File: src/rtl/dep_issue_scheduler.sv
// Tracks per-slot dependency rows and offers dependency-free slots to execute.
// Latency: a slot whose row becomes empty at edge E is offered after edge E+2.
// Backpressure: the offer holds until issue_ready; an offer reloads on the handshake edge.
module dep_issue_scheduler #(
   parameter int bs = 16
) (
   input  logic                  clk,
   input  logic                  rst,
   input  logic                  alloc_valid,
   input  logic [$clog2(bs)-1:0] alloc_index,
   input  logic [bs-1:0]         alloc_idt,
   input  logic                  done_valid,
   input  logic [$clog2(bs)-1:0] done_index,
   output logic                  issue_valid,
   output logic [$clog2(bs)-1:0] issue_index,
   input  logic                  issue_ready,
   output logic [bs-1:0]         busy,
   output logic [$clog2(bs):0]   count,
   output logic                  full,
   output logic                  alloc_err
);

   localparam int IW = $clog2(bs);

   typedef enum logic [2:0] {
      S_FREE,
      S_WAIT,
      S_READY,
      S_OFFERED,
      S_ISSUED
   } slot_state_e;

   slot_state_e   state_q [bs];
   slot_state_e   state_d [bs];
   logic [bs-1:0] dep_q   [bs];
   logic [bs-1:0] dep_d   [bs];

   logic          issue_valid_q, issue_valid_d;
   logic [IW-1:0] issue_index_q, issue_index_d;
   logic          alloc_err_q, alloc_err_d;

   logic          done_eff;
   logic [bs-1:0] done_mask;
   logic [bs-1:0] busy_eff;
   logic          handshake;
   logic          offer_load;
   logic          alloc_ok;
   logic [bs-1:0] cand;
   logic          pick_vld;
   logic [IW-1:0] pick_idx;

   // Occupancy view: any slot not FREE is busy; count/full follow from it.
   always_comb begin
      count = '0;
      for (int s = 0; s < bs; s++) begin
         busy[s] = (state_q[s] != S_FREE);
         count   = count + {{IW{1'b0}}, busy[s]};
      end
      full = (count == (IW+1)'(bs));
   end

   // Per-cycle events and lowest-index READY candidate selection.
   always_comb begin
      done_eff  = done_valid && (state_q[done_index] == S_ISSUED);
      done_mask = '0;
      if (done_eff) begin
         done_mask[done_index] = 1'b1;
      end
      busy_eff   = busy & ~done_mask;
      handshake  = issue_valid_q && issue_ready;
      offer_load = !issue_valid_q || handshake;
      // A completion on the target slot frees it in time for this allocation.
      alloc_ok   = alloc_valid &&
                   ((state_q[alloc_index] == S_FREE) || (done_eff && (done_index == alloc_index)));
      for (int s = 0; s < bs; s++) begin
         cand[s] = (state_q[s] == S_READY);
      end
      if (handshake) begin
         cand[issue_index_q] = 1'b0;
      end
      pick_vld = 1'b0;
      pick_idx = '0;
      for (int s = bs - 1; s >= 0; s--) begin
         if (cand[s]) begin
            pick_vld = 1'b1;
            pick_idx = IW'(s);
         end
      end
   end

   // Next-state for slot states, dependency rows, the offer register and alloc_err.
   always_comb begin
      for (int s = 0; s < bs; s++) begin
         state_d[s] = state_q[s];
         dep_d[s]   = dep_q[s] & ~done_mask;
         // Row is judged on its registered value so the READY step costs one cycle.
         if ((state_q[s] == S_WAIT) && (dep_q[s] == '0)) begin
            state_d[s] = S_READY;
         end
         if ((state_q[s] == S_ISSUED) && done_eff && (done_index == IW'(s))) begin
            state_d[s] = S_FREE;
         end
         if (handshake && (issue_index_q == IW'(s))) begin
            state_d[s] = S_ISSUED;
         end
         if (offer_load && pick_vld && (pick_idx == IW'(s))) begin
            state_d[s] = S_OFFERED;
         end
         if (alloc_ok && (alloc_index == IW'(s))) begin
            state_d[s] = S_WAIT;
            dep_d[s]   = alloc_idt & busy_eff;
            dep_d[s][s] = 1'b0;
         end
      end
      issue_valid_d = issue_valid_q;
      issue_index_d = issue_index_q;
      if (offer_load) begin
         issue_valid_d = pick_vld;
         if (pick_vld) begin
            issue_index_d = pick_idx;
         end
      end
      alloc_err_d = alloc_valid && !alloc_ok;
   end

   // State registers with synchronous reset.
   always_ff @(posedge clk) begin
      if (rst) begin
         for (int s = 0; s < bs; s++) begin
            state_q[s] <= S_FREE;
            dep_q[s]   <= '0;
         end
         issue_valid_q <= 1'b0;
         issue_index_q <= '0;
         alloc_err_q   <= 1'b0;
      end else begin
         for (int s = 0; s < bs; s++) begin
            state_q[s] <= state_d[s];
            dep_q[s]   <= dep_d[s];
         end
         issue_valid_q <= issue_valid_d;
         issue_index_q <= issue_index_d;
         alloc_err_q   <= alloc_err_d;
      end
   end

   assign issue_valid = issue_valid_q;
   assign issue_index = issue_index_q;
   assign alloc_err   = alloc_err_q;

endmodule
File: config.mk
export PLATFORM = asap7
export DESIGN_NAME = dep_issue_scheduler
export DESIGN_NICKNAME = d
export VERILOG_FILES = /design/src/rtl/dep_issue_scheduler.sv
export SDC_FILE = /design/constraint.sdc
export NUM_CORES = 1
export LEC_CHECK = 0
export ABC_AREA = 1
export BUFFER_PORTS_ARGS = -buffer_cell BUFx2_ASAP7_75t_R
export CAP_MARGIN = 20
export CORE_AREA = 1.2 1.2 27.9 28.1
export CORNER = BC
export DETAILED_ROUTE_END_ITERATION = 10
export DIE_AREA = 0 0 29.1 29.3
export GPL_ROUTABILITY_DRIVEN = 0
export PLACE_DENSITY = 0.66
export SYNTH_ARGS = -nofsm -noshare
export SYNTH_HDL_FRONTEND = slang
export SYNTH_SLANG_ARGS = --single-unit
File: constraint.sdc
# times in ps, capacitances in fF
create_clock -name clk -period 370 [get_ports clk]
set_clock_uncertainty 15 [all_clocks]
set_input_delay 18.5 -clock clk [delete_from_list [all_inputs] [get_ports clk]]
set_output_delay 18.5 -clock clk [all_outputs]
set_load 5 [all_outputs]
==> Implementation_results.wiki, run 1 <==
{| class="wikitable"
! Metric !! Value
|-
| Max-slew violation count || 0
|-
| Worst relative slew slack || 0.196
|-
| Max-cap check violation count || 0
|-
| Required @ worst endpoint || 337 ps
|-
| Core outline area || 712 um2
|-
| Total grt overflow || 0
|-
| Min setup slack post-route || -111 ps
|-
| M2 wire length || 2790 um
|-
| Mean instance size in the synthesized netlist || around 0.13 um2
|-
| Top cell types by occurrence after synthesis || 448 x NOR2x1_ASAP7_75t_R, 310 x DFFHQNx1_ASAP7_75t_R, 251 x OAI21x1_ASAP7_75t_R
|-
| Uppermost routed layer || M6
|-
| Hold Fails Final Rpt || 0
|-
| Antenna diodes || 0
|-
| Number of input and output port buffers inserted || 56
|-
| Mapped Cells || 2137
|-
| Arr. time, crit path || between 400 and 500 ps
|-
| Detailed Route Iter0 Violations || 375
|-
| Distinct cell type count after synthesis || 39
|-
| Num CTS Buffers || 18
|-
| Class of the tightest hold or removal check || input pin to flip-flop
|-
| Worst-case reg-to-reg path depth || 12
|-
| Number of buffers between clock root and the deepest sink || 3
|-
| DR WL M3 || 3910 um
|-
| Critical Path Sink Type || output pin
|-
| Top-area cell type share of the netlist area || 0.330
|-
| TritonCTS clock tree || built
|-
| Net count of the finished layout || 2298
|-
| Crit path launch || state_q[9][2]
|-
| Kind of critical path || flip-flop to output pin
|-
| Transition time at the pin with the least slew margin || 257 ps
|-
| TritonCTS sink count || 310
|-
| Inst Count DP || about 2500
|-
| DRC violation count after routing || 0
|-
| Pwr Density || 13800 nW/um2
|-
| Result of the run || finished, violations left
|-
| Maximum number of pins on one net before global-route repair || 68
|-
| Final design instance area without fill || 299 um2
|-
| Critical Path Fanout Max || 3
|-
| Count of standard-cell rows || 99
|-
| Average wire per standard cell || around 3.1 um
|-
| Area overhead of the layout relative to synthesis || 8.94%
|-
| WL M4 || 905 um
|-
| Portion of the post-synthesis area used by sequential elements || 0.330
|-
| Failing checks || setup timing
|-
| Most common cell in the netlist || NOR2x1_ASAP7_75t_R
|-
| Via count of the routed design || 20300
|-
| Worst flop-to-flop path endpoint || state_q[6][1]
|-
| Die Outline Area || 853 um2
|-
| RSZ-0062 raised after global routing || yes
|-
| Library cell with the largest summed area after synthesis || DFFHQNx1_ASAP7_75t_R
|-
| Global-route wire length before repair || 11300 um
|-
| Root buf cell || BUFx8_ASAP7_75t_R
|-
| Yosys reg bits || 310
|-
| Flip-flop cell with the highest count after synthesis || DFFHQNx1_ASAP7_75t_R
|-
| Vertical die dimension || 29.3 um
|-
| Total wire length || between 7000 and 8000 um
|-
| Vias in the first global route || 18000
|-
| Cell area after placement || 289 um2
|-
| Synth warnings || 1
|-
| Level count of the clock H-tree || 1
|-
| Hold path depth || 5
|-
| Total GRT Usage || 0.108
|-
| 1st-pass router iterations || 4
|-
| Period Utilization, post-route || 1.30
|-
| Post-Syn Area || 274 um2
|-
| Kind of start point of the critical path || flip-flop
|-
| Fraction of final layout cells sized beyond drive strength 1 || 0.180
|-
| End of the critical path || count[3]
|-
| Initial core utilization || 0.385
|-
| Top post-synthesis cells by area || DFFHQNx1_ASAP7_75t_R 33%, NOR2x1_ASAP7_75t_R 14%, OAI21x1_ASAP7_75t_R 11%
|-
| Non-Filler Instances || 2518
|-
| Fmax || 2.08 GHz
|-
| Worst reg2reg path startpoint || state_q[2][1]
|-
| Boundary Pins || 57
|-
| Horiz. Die Dim || 29.1 um
|-
| Insertion delay to the later sink of the worst-skew pair || approximately 70 ps
|-
| Leakage || 192 nW
|-
| Worst IR Drop VDD || 29700 uV
|-
| Synth async-reset ratio || 0
|-
| Detailed-placement wirelength estimate || 5540 um
|-
| Number of nets in the synthesized netlist || 2176
|-
| Ratio of routed vias to standard cells || 8.06
|-
| Final Setup Violations || 15
|-
| Clock transition time at the flip-flop clock pins of the worst setup and hold paths || 14 ps
|-
| Number of nets with antenna violations after detailed routing || 0
|-
| Register-to-register setup slack || -7 ps
|-
| Filler Cells Inserted || 3407
|-
| Crit path time final || 481 ps
|}
final cells by class:
type | count | area [um2] | share of cell area
multi-input cells | 1535 | 166 | 0.554
repair buffers | 247 | 21.6 | 0.0722
clock buffers | 26 | 6.74 | 0.0226
flip-flops and latches | 310 | 90.4 | 0.303
clock inverters | 5 | 0.365 | 0.00122
inverters | 147 | 6.81 | 0.0228
well taps | 248 | 7.23 | 0.0242
cells by family (layout without fill, tap and decap cells):
family                     after synthesis  count (layout)  share of synthesized area
buffers and inverters                  292             425                     0.0677
DFF                                    310             310                      0.330
AOI/OAI and AO/OA                      556             556                      0.238
and+or+nand+nor                        960             960                      0.352
adders and majority gates               10              10                    0.00744
xor gates and xnor gates                 9               9                    0.00526
cells in the final DEF, fill, tap and decap left out, types with 12 or more instances in the layout:
cell type	Yosys	final
AOI21x1_ASAP7_75t_R	221	221
INVx2_ASAP7_75t_R	7	12
INVx1_ASAP7_75t_R	135	129
NAND2x1_ASAP7_75t_R	197	195
BUFx2_ASAP7_75t_R	106	84
DFFHQNx1_ASAP7_75t_R	310	310
AND4x1_ASAP7_75t_R	39	39
AO21x1_ASAP7_75t_R	21	20
BUFx16f_ASAP7_75t_R	0	16
AND2x2_ASAP7_75t_R	53	53
OA21x2_ASAP7_75t_R	21	21
NAND3x1_ASAP7_75t_R	102	102
OAI21x1_ASAP7_75t_R	251	251
AO22x1_ASAP7_75t_R	19	19
AND5x1_ASAP7_75t_R	36	36
BUFx3_ASAP7_75t_R	27	145
AOI211x1_ASAP7_75t_R	15	15
NOR2x1_ASAP7_75t_R	448	446
AND3x1_ASAP7_75t_R	31	30
BUFx6f_ASAP7_75t_R	8	20
NOR3x1_ASAP7_75t_R	23	23
flip-flops by register name, indices dropped and copies added, names as in the netlist:
register     count
state_q         48
alloc_err        1
issue_valid      1
issue_index      4
dep_q          256
per-layer routing:
layer  track usage  vias up
M5          0.0228       13
M3           0.224     1316
M4          0.0282      141
M2           0.245    11500
M6         0.00198        0
M1               -     7309
M7               0        -
worst min-delay path by stage:
stage | from | endpoint | slack, ps
final | alloc_idt[11] | dep_q[0][123] | 4
after detailed placement | dep_q[0][17] | dep_q[0][17] | 24
after global routing | alloc_idt[11] | dep_q[0][123] | 3
after global placement | dep_q[0][68] | dep_q[0][68] | 24
after floorplan | alloc_index[3] | state_q[2][0] | 22
after CTS | alloc_idt[11] | dep_q[0][123] | 0.9
timing repair:
item / in CTS / in global routing
gates resized for setup: 11 / 2
setup buffers: 1 / 4
pin swaps: 1 / 3
endpoints found under the hold margin: 97 / 0
hold buffers: 32 / 0
gates cloned: 0 / 0
endpoints found under the setup margin: 6 / 42
where the power goes:
group / total (W) / internal [W] / switching (W)
clock: 0.000988 / 0.000513 / 0.000475
sequential: 0.00139 / 0.00135 / 0.0000416
combinational: 0.00173 / 0.000655 / 0.00108
total: 0.00411 / 0.00252 / 0.00159
per-stage QoR:
step | utilization | total power [W] | hold WS [ps] | setup TNS, ps | setup slack, ps
3_5_place_dp | 0.405 | 0.00304 | 24.3 | -184 | -44.4
3_3_place_gp | 0.405 | 0.00303 | 23.8 | -181 | -44.3
5_1_grt | 0.420 | 0.00420 | 3.31 | -716 | -130
4_1_cts | 0.419 | 0.00409 | 0.905 | -604 | -112
6_report | 0.420 | 0.00411 | 3.70 | -624 | -111
2_1_floorplan | - | 0.00264 | 21.8 | -174 | -45.5
worst max-delay path, stage by stage (launching register included):
cell and delay (ps):
DFFHQNx1_ASAP7_75t_R 38, AND2x2_ASAP7_75t_R 20, NAND2x2_ASAP7_75t_R 10, INVx2_ASAP7_75t_R 8, FAx1_ASAP7_75t_R 43, FAx1_ASAP7_75t_R 57
INVx1_ASAP7_75t_R 16, FAx1_ASAP7_75t_R 30, INVx1_ASAP7_75t_R 15, FAx1_ASAP7_75t_R 32, BUFx3_ASAP7_75t_R 20, NOR2x2_ASAP7_75t_R 8
FAx1_ASAP7_75t_R 14, INVx1_ASAP7_75t_R 18, AND3x4_ASAP7_75t_R 25, NOR2x2_ASAP7_75t_R 9, BUFx6f_ASAP7_75t_R 14
No activity file was read; power rests on OpenSTA's default activity.
==> run 2: changes to the inputs <==
--- a/config.mk
+++ b/config.mk
@@ -8,12 +8,14 @@
 export ABC_AREA = 1
 export BUFFER_PORTS_ARGS = -buffer_cell BUFx2_ASAP7_75t_R
 export CAP_MARGIN = 20
+export CELL_PAD_IN_SITES_DETAIL_PLACEMENT = 1
+export CELL_PAD_IN_SITES_GLOBAL_PLACEMENT = 1
 export CORE_AREA = 1.2 1.2 27.9 28.1
 export CORNER = BC
 export DETAILED_ROUTE_END_ITERATION = 10
 export DIE_AREA = 0 0 29.1 29.3
 export GPL_ROUTABILITY_DRIVEN = 0
-export PLACE_DENSITY = 0.66
+export PLACE_DENSITY = 0.77
 export SYNTH_ARGS = -nofsm -noshare
 export SYNTH_HDL_FRONTEND = slang
 export SYNTH_SLANG_ARGS = --single-unit
==> run 2 against run 1 <==
  * The run still ends with setup timing unresolved
  * Total power rose by 0.95%
  * Sequential cell count did not move
  * Wire length rose by 4.0%
  * Largest power group unchanged
  * Sequential power barely moved
  * Largest cell class unchanged
  * Non-clock buffer count rose by 23
  * Critical path type unchanged
==> Implementation_results.wiki, run 2 (synthesis results as in run 1) <==
{| class="wikitable"
! Metric !! Value
|-
| Result of the run || finished, violations left
|-
| Failing checks || setup timing
|-
| Final design instance area without fill || 302 um2 (+1.0%)
|-
| Initial core utilization || 0.385 (unchanged)
|-
| Class of the tightest hold or removal check || input pin to flip-flop
|-
| Start point of the worst hold path || alloc_idt[1]
|-
| Horiz. Die Dim || 29.1 um (unchanged)
|-
| Root buf cell || BUFx8_ASAP7_75t_R
|-
| Critical Path Sink Type || output pin
|-
| Most repeated library cell on the critical path || FAx1_ASAP7_75t_R
|-
| Required @ worst endpoint || 337 ps (about the same)
|-
| Largest delay contributor family on the critical path || adder cells
|-
| Non-Filler Instances || 2542 (+0.95%)
|-
| Number of input and output port buffers inserted || 56 (unchanged)
|-
| Antenna diodes || 0 (unchanged)
|-
| Clock transition time at the flip-flop clock pins of the worst setup and hold paths || 19 ps (+5 ps)
|-
| Kind of critical path || flip-flop to output pin
|-
| TritonCTS clock tree || built
|-
| Detailed-placement wirelength estimate || 5940 um (+7.1%)
|-
| Max stage delay cell, worst path || FAx1_ASAP7_75t_R
|-
| Max-cap check violation count || 0 (unchanged)
|-
| Level count of the clock H-tree || 1 (unchanged)
|-
| Period Utilization, post-route || 1.31 (+0.0118)
|-
| Hold path depth || 7 (+2)
|-
| Average wire per standard cell || 3.22 um (+3.0%)
|-
| Insertion delay to the later sink of the worst-skew pair || 70 ps (about the same)
|-
| DR WL M3 || 4030 um (+3.0%)
|-
| Net switching power || 0.00160 W (+0.37%)
|-
| Fraction of final layout cells sized beyond drive strength 1 || 0.189 (+0.00902)
|-
| Top library cells by usage in the layout, fill and taps aside || 446 x NOR2x1_ASAP7_75t_R, 310 x DFFHQNx1_ASAP7_75t_R, 251 x OAI21x1_ASAP7_75t_R, 221 x AOI21x1_ASAP7_75t_R, 195 x NAND2x1_ASAP7_75t_R
|-
| Most common cell after layout, fill and taps aside || NOR2x1_ASAP7_75t_R
|-
| TritonCTS sink count || 310 (unchanged)
|-
| Total GRT Usage || 0.112 (+0.00392)
|-
| Hold Fails Final Rpt || 0 (unchanged)
|-
| Min setup slack post-route || -115 ps (-4.35 ps)
|-
| Worst IR Drop VDD || 23300 uV (-21%)
|-
| Fmax || 2.06 GHz (-0.90%)
|-
| Count of standard-cell rows || 99 (unchanged)
|-
| Kind of start point of the critical path || flip-flop
|-
| Worst reg2reg path startpoint || issue_valid
|-
| Internal power consumption || 0.00255 W (+1.3%)
|-
| Die Outline Area || 853 um2 (unchanged)
|-
| Cell area after placement || 290 um2 (+0.69%)
|-
| Area overhead of the layout relative to synthesis || 10.1%
|-
| Crit path time final || 485 ps (+4.35 ps)
|-
| Endpoint of the worst hold-timing path || dep_q[1][113]
|-
| Final Setup Violations || 6 (-9)
|-
| 1st-pass router iterations || 4 (unchanged)
|-
| Global-route wire length before repair || 11800 um (+4.0%)
|-
| Worst-case reg-to-reg path depth || 12 (unchanged)
|-
| Total Power Consumption || 0.00415 W (+0.95%)
|-
| Core outline area || 712 um2 (unchanged)
|-
| Buffers plus inverters on the worst setup path || 5 (-1)
|-
| M2 wire length || 2970 um (+6.6%)
|-
| Num CTS Buffers || 19 (+1)
|-
| Register-to-register setup slack || 5 ps (+13 ps)
|-
| Boundary Pins || 57 (unchanged)
|-
| Leakage || 196 nW (+1.8%)
|-
| Maximum number of pins on one net before global-route repair || 68 (unchanged)
|-
| Detailed Route Iter0 Violations || 315 (-16%)
|-
| RSZ-0062 raised after global routing || yes
|-
| WL M4 || 975 um (+7.7%)
|-
| Total grt overflow || 0 (unchanged)
|-
| Vias in the first global route || 18700 (+4.0%)
|-
| Vertical die dimension || 29.3 um (unchanged)
|-
| Part of the power in registers || 0.336 (-0.003)
|-
| Number of nets with antenna violations after detailed routing || 0 (unchanged)
|-
| Sw Ratio || 0.385 (-0.00223)
|-
| Pwr Density || 13800 nW/um2 (about the same)
|-
| Via count of the routed design || 20800 (+2.4%)
|-
| Clock network fraction of total power || 0.241 (about the same)
|-
| DRC violation count after routing || 0 (unchanged)
|-
| Transition time at the pin with the least slew margin || 288 ps (+30.6 ps)
|-
| Critical Path Fanout Max || 3 (unchanged)
|-
| Max reg flops || 256 (unchanged)
|-
| Fraction of power consumed by combinational cells || 0.423 (+0.002)
|-
| Net count of the finished layout || 2322 (+1.0%)
|-
| Total wire length || 8180 um (+4.0%)
|-
| Number of buffers between clock root and the deepest sink || 3 (unchanged)
|-
| Inst Count DP || 2464 (+0.57%)
|-
| Max-slew violation count || 0 (unchanged)
|-
| Register with the most flip-flops || dep_q
|-
| Cell chain of the critical path || NAND2x1 > NOR2x1 > FAx1 > FAx1 > INVx1 > FAx1 > INVx1 > FAx1 > BUFx3 > NOR2x2 > FAx1 > INVx1 > AND3x4 > NOR2x2 > BUFx6f
|-
| Arr. time, crit path || 452 ps (+4 ps)
|-
| Longest individual stage delay on the worst path || 53 ps (-4 ps)
|-
| Ratio of routed vias to standard cells || 8.17 (+1.4%)
|-
| Worst relative slew slack || 0.100 (-0.0956)
|-
| Worst flop-to-flop path endpoint || state_q[10][0]
|}
-- run 2: cell types whose count changed in the layout (fill, tap and decap cells not counted), moves of 3 or more --
cell | previous run | this run
INVx3_ASAP7_75t_R | 9 | 5
BUFx2_ASAP7_75t_R | 84 | 95
BUFx6f_ASAP7_75t_R | 20 | 33
BUFx12_ASAP7_75t_R | 3 | 0
BUFx4f_ASAP7_75t_R | 2 | 5
-- run 2: worst max path at each step --
stage,start,endpoint,slack [ps],cells after the start
6_report,state_q[7][0],count[3],-115,15
4_1_cts,state_q[3][0],count[3],-112,17
5_1_grt,state_q[7][0],count[3],-131,15
3_5_place_dp,state_q[3][1],count[3],-44,17
2_1_floorplan,state_q[0][1],count[4],-46,14
3_3_place_gp,state_q[3][1],count[3],-44,17
-- run 2: power groups by stage --
stage	Combinational (W)	Sequential [W]	Clock, W
6_report	0.00175	0.00139	0.00100
5_1_grt	0.00180	0.00139	0.00103
4_1_cts	0.00173	0.00139	0.00100
3_5_place_dp	0.00162	0.00143	0
3_3_place_gp	0.00161	0.00143	0
2_1_floorplan	0.00120	0.00144	0
-- run 2: layout make-up --
class                      instances  area, um2
timing repair buffer             270       24.3
fill                            4320        410
clock inverter                     2      0.219
sequential                       310       90.4
tap                              248       7.23
multi-input combinational       1535        166
inverter                         147       6.82
clock buffer                      30       7.04
-- run 2: per-stage QoR --
step,utilization,setup WS [ps],setup TNS [ps],hold WS [ps]
global route,0.424,-131,-720,0.285
CTS,0.423,-112,-614,0.248
finish,0.424,-115,-632,1.39
global placement,0.408,-43.9,-181,23.6
detailed placement,0.408,-44.2,-182,24.1
floorplan,-,-45.5,-174,21.8
-- run 2: per-layer routing --
metal  track usage  part of all wire  vias to the layer above
M1               -                 -                     7357
M2           0.266              0.36                    11900
M3           0.232              0.49                     1383
M4          0.0225              0.12                      127
M5          0.0194             0.025                        0
M6               0                 0                        0
M7               0                 0                        -
-- run 2: worst min-delay path, stage by stage --
cell and delay (ps):
BUFx2_ASAP7_75t_R 11, BUFx2_ASAP7_75t_R 12, BUFx2_ASAP7_75t_R 12, AND2x2_ASAP7_75t_R 12, AND2x2_ASAP7_75t_R 16, NOR2x1_ASAP7_75t_R 9, NOR2x1_ASAP7_75t_R 8
-- run 2: repair_timing --
action,CTS,global route
hold buffers,39,1
setup endpoints to repair,6,7
setup buffers,4,2
endpoints found under the hold margin,95,1
pin swaps,9,8
==> run 3: changes to the inputs <==
--- a/config.mk
+++ b/config.mk
@@ -12,6 +12,7 @@
 export CELL_PAD_IN_SITES_GLOBAL_PLACEMENT = 1
 export CORE_AREA = 1.2 1.2 27.9 28.1
 export CORNER = BC
+export CTS_CLUSTER_SIZE = 40
 export DETAILED_ROUTE_END_ITERATION = 10
 export DIE_AREA = 0 0 29.1 29.3
 export GPL_ROUTABILITY_DRIVEN = 0
==> constraint.sdc (replaced) <==
# times in ps, capacitances in fF
create_clock -name clk -period 370 [get_ports clk]
set_clock_uncertainty 15 [all_clocks]
set_input_delay 74 -clock clk [delete_from_list [all_inputs] [get_ports clk]]
set_output_delay 74 -clock clk [all_outputs]
set_load 5 [all_outputs]
==> run 3 against run 2 <==
  * The run still ends with setup timing unresolved
  * First-iteration DRC count rose by 6.7%
  * Critical path type unchanged
  * Sequential cell count did not move
  * Highest routed layer is now M7
  * Utilization rose by 1.5 points
  * Sequential share of layout area fell by 1.0 points
==> Implementation_results.wiki, run 3 (synthesis results as in run 1) <==
{| class="wikitable"
! Metric !! Value
|-
| TritonCTS sink count || 310 (unchanged)
|-
| Period Utilization, post-route || 1.45 (+0.135)
|-
| Number of buffers between clock root and the deepest sink || 3 (unchanged)
|-
| Filler Cells Inserted || 4407 (+2.0%)
|-
| Dpl ws || -98.6 ps (-54.4 ps)
|-
| Vertical die dimension || 29.3 um (unchanged)
|-
| Initial core utilization || 0.385 (unchanged)
|-
| Class of the tightest hold or removal check || input pin to flip-flop
|-
| DRC violation count after routing || 0 (unchanged)
|-
| Final Setup Violations || 6 (unchanged)
|-
| Required @ worst endpoint || 281 ps (-55 ps)
|-
| Number of hold-repair buffers added at the cts stage || 0 (-100%)
|-
| Pwr Density || 13500 nW/um2 (-1.8%)
|-
| Detailed Route Iter0 Violations || 336 (+6.7%)
|-
| Core outline area || 712 um2 (unchanged)
|-
| Area overhead of the layout relative to synthesis || 14.0%
|-
| Max reg flops || 256 (unchanged)
|-
| Detailed-placement wirelength estimate || 6340 um (+6.7%)
|-
| Total Power Consumption || 0.00422 W (+1.8%)
|-
| Num CTS Buffers || 18 (-1)
|-
| Via count of the routed design || 21100 (+1.5%)
|-
| Maximum number of pins on one net before global-route repair || 60 (-12%)
|-
| Root buf cell || BUFx8_ASAP7_75t_R
|-
| Arr. time, crit path || 446 ps (-6 ps)
|-
| Die Outline Area || 853 um2 (unchanged)
|-
| Number of nets with antenna violations after detailed routing || 0 (unchanged)
|-
| Clock transition time at the flip-flop clock pins of the worst setup and hold paths || 15 ps (-4 ps)
|-
| Most common cell after layout, fill and taps aside || NOR2x1_ASAP7_75t_R
|-
| Min setup slack post-route || -165 ps (-49.8 ps)
|-
| Net count of the finished layout || 2400 (+3.4%)
|-
| Min Hold Slack || 4.61 ps (+3.22 ps)
|-
| Total wire length || 8320 um (+1.7%)
|-
| Transition time at the pin with the least slew margin || 198 ps (-89.8 ps)
|-
| Max-slew violation count || 0 (unchanged)
|-
| Boundary Pins || 57 (unchanged)
|-
| RSZ-0062 raised after global routing || yes
|-
| Antenna diodes || 0 (unchanged)
|-
| 1st-pass router iterations || 5 (+1)
|-
| Total GRT Usage || 0.114 (+0.00289)
|-
| Sequential cell area || 90.4 um2 (unchanged)
|-
| Leakage || 214 nW (+9.2%)
|-
| Kind of start point of the critical path || flip-flop
|-
| Fraction of final layout cells sized beyond drive strength 1 || 0.215 (+0.0258)
|-
| Top library cells by usage in the layout, fill and taps aside || 446 x NOR2x1_ASAP7_75t_R, 310 x DFFHQNx1_ASAP7_75t_R, 251 x OAI21x1_ASAP7_75t_R, 221 x AOI21x1_ASAP7_75t_R, 205 x BUFx3_ASAP7_75t_R
|-
| Critical Path Fanout Max || 3 (unchanged)
|-
| Finished Core Util || 0.439 (+0.0152)
|-
| Count of standard-cell rows || 99 (unchanged)
|-
| Horiz. Die Dim || 29.1 um (unchanged)
|-
| Total grt overflow || 0 (unchanged)
|-
| Worst relative slew slack || 0.381 (+0.281)
|-
| Insertion delay to the later sink of the worst-skew pair || 71 ps (about the same)
|-
| Register with the most flip-flops || dep_q
|-
| Multi-input logic area || 166 um2 (about the same)
|-
| Result of the run || finished, violations left
|-
| Max-cap check violation count || 0 (unchanged)
|-
| TNS Setup || -918 ps (-286 ps)
|-
| TritonCTS clock tree || built
|-
| Hold Fails Final Rpt || 0 (unchanged)
|-
| Failing checks || setup timing
|-
| Kind of critical path || flip-flop to output pin
|-
| Global-route wire length before repair || 12000 um (+2.3%)
|-
| Average wire per standard cell || 3.17 um (-1.4%)
|-
| Ratio of routed vias to standard cells || 8.04 (-1.5%)
|-
| Number of input and output port buffers inserted || 56 (unchanged)
|-
| Fmax || 1.87 GHz (-9.3%)
|-
| Level count of the clock H-tree || 1 (unchanged)
|-
| Crit path time final || 535 ps (+49.8 ps)
|-
| Worst IR Drop VDD || 21700 uV (-6.8%)
|-
| Vias in the first global route || 19100 (+2.3%)
|-
| Critical Path Sink Type || output pin
|}
[run 3: worst paths after layout]
kind             startpoint             to  slack (ps)  depth (start not counted)
max reg2reg  issue_index[3]  state_q[9][0]          32                         15
max           state_q[3][1]       count[3]        -165                         17
min reg2reg   dep_q[1][127]  dep_q[1][127]          24                          1
min                     rst    dep_q[1][1]           5                          2
[run 3: power breakdown]
part           internal, W  leakage [nW]  switching (W)  total [W]
registers          0.00135          51.1      0.0000438    0.00139
logic             0.000734           156        0.00109    0.00182
clock network     0.000533          7.10       0.000479    0.00101
total              0.00261           214        0.00161    0.00422
[run 3: per-stage QoR]
step           instance area (um2)  cells
2_1_floorplan                  275   2137
3_3_place_gp                   305   2586
6_report                       313   2620
3_5_place_dp                   305   2586
5_1_grt                        313   2620
4_1_cts                        312   2619
[run 3: final cells by class]
cell class,count,share of cell area
timing repair buffer,349,0.113
clock buffer,28,0.0227
sequential,310,0.289
clock inverter,3,0.000793
tap,248,0.0231
inverter,147,0.0218
multi-input combinational,1535,0.530
[run 3: per-layer routing]
layer | wire length (um) | vias to the layer above | track usage | part of all wire
M7 | 8 | - | 0.000980 | 0.00096
M4 | 905 | 122 | 0.0204 | 0.11
M2 | 3090 | 12100 | 0.271 | 0.37
M6 | 1 | 2 | 0.000142 | 0.00012
M1 | - | 7513 | - | -
M3 | 4150 | 1298 | 0.244 | 0.50
M5 | 161 | 2 | 0.0160 | 0.019
[run 3: worst max-delay path, cell delays in order, from the launching register on]
cell,delay (ps)
DFFHQNx1_ASAP7_75t_R,41
NAND2x1_ASAP7_75t_R,16
NOR2x1_ASAP7_75t_R,11
INVx2_ASAP7_75t_R,9
FAx1_ASAP7_75t_R,39
INVx1_ASAP7_75t_R,13
FAx1_ASAP7_75t_R,45
INVx1_ASAP7_75t_R,15
FAx1_ASAP7_75t_R,32
INVx1_ASAP7_75t_R,14
FAx1_ASAP7_75t_R,31
BUFx3_ASAP7_75t_R,20
NOR2x2_ASAP7_75t_R,8
FAx1_ASAP7_75t_R,17
INVx1_ASAP7_75t_R,17
AND3x4_ASAP7_75t_R,25
NOR2x2_ASAP7_75t_R,8
BUFx6f_ASAP7_75t_R,14
[run 3: what timing repair did]
action,in CTS,in global routing
setup buffers,2,1
gates cloned,0,0
pin swaps,8,0
gates resized for setup,11,0
endpoints found under the hold margin,0,0
endpoints found under the setup margin,6,6
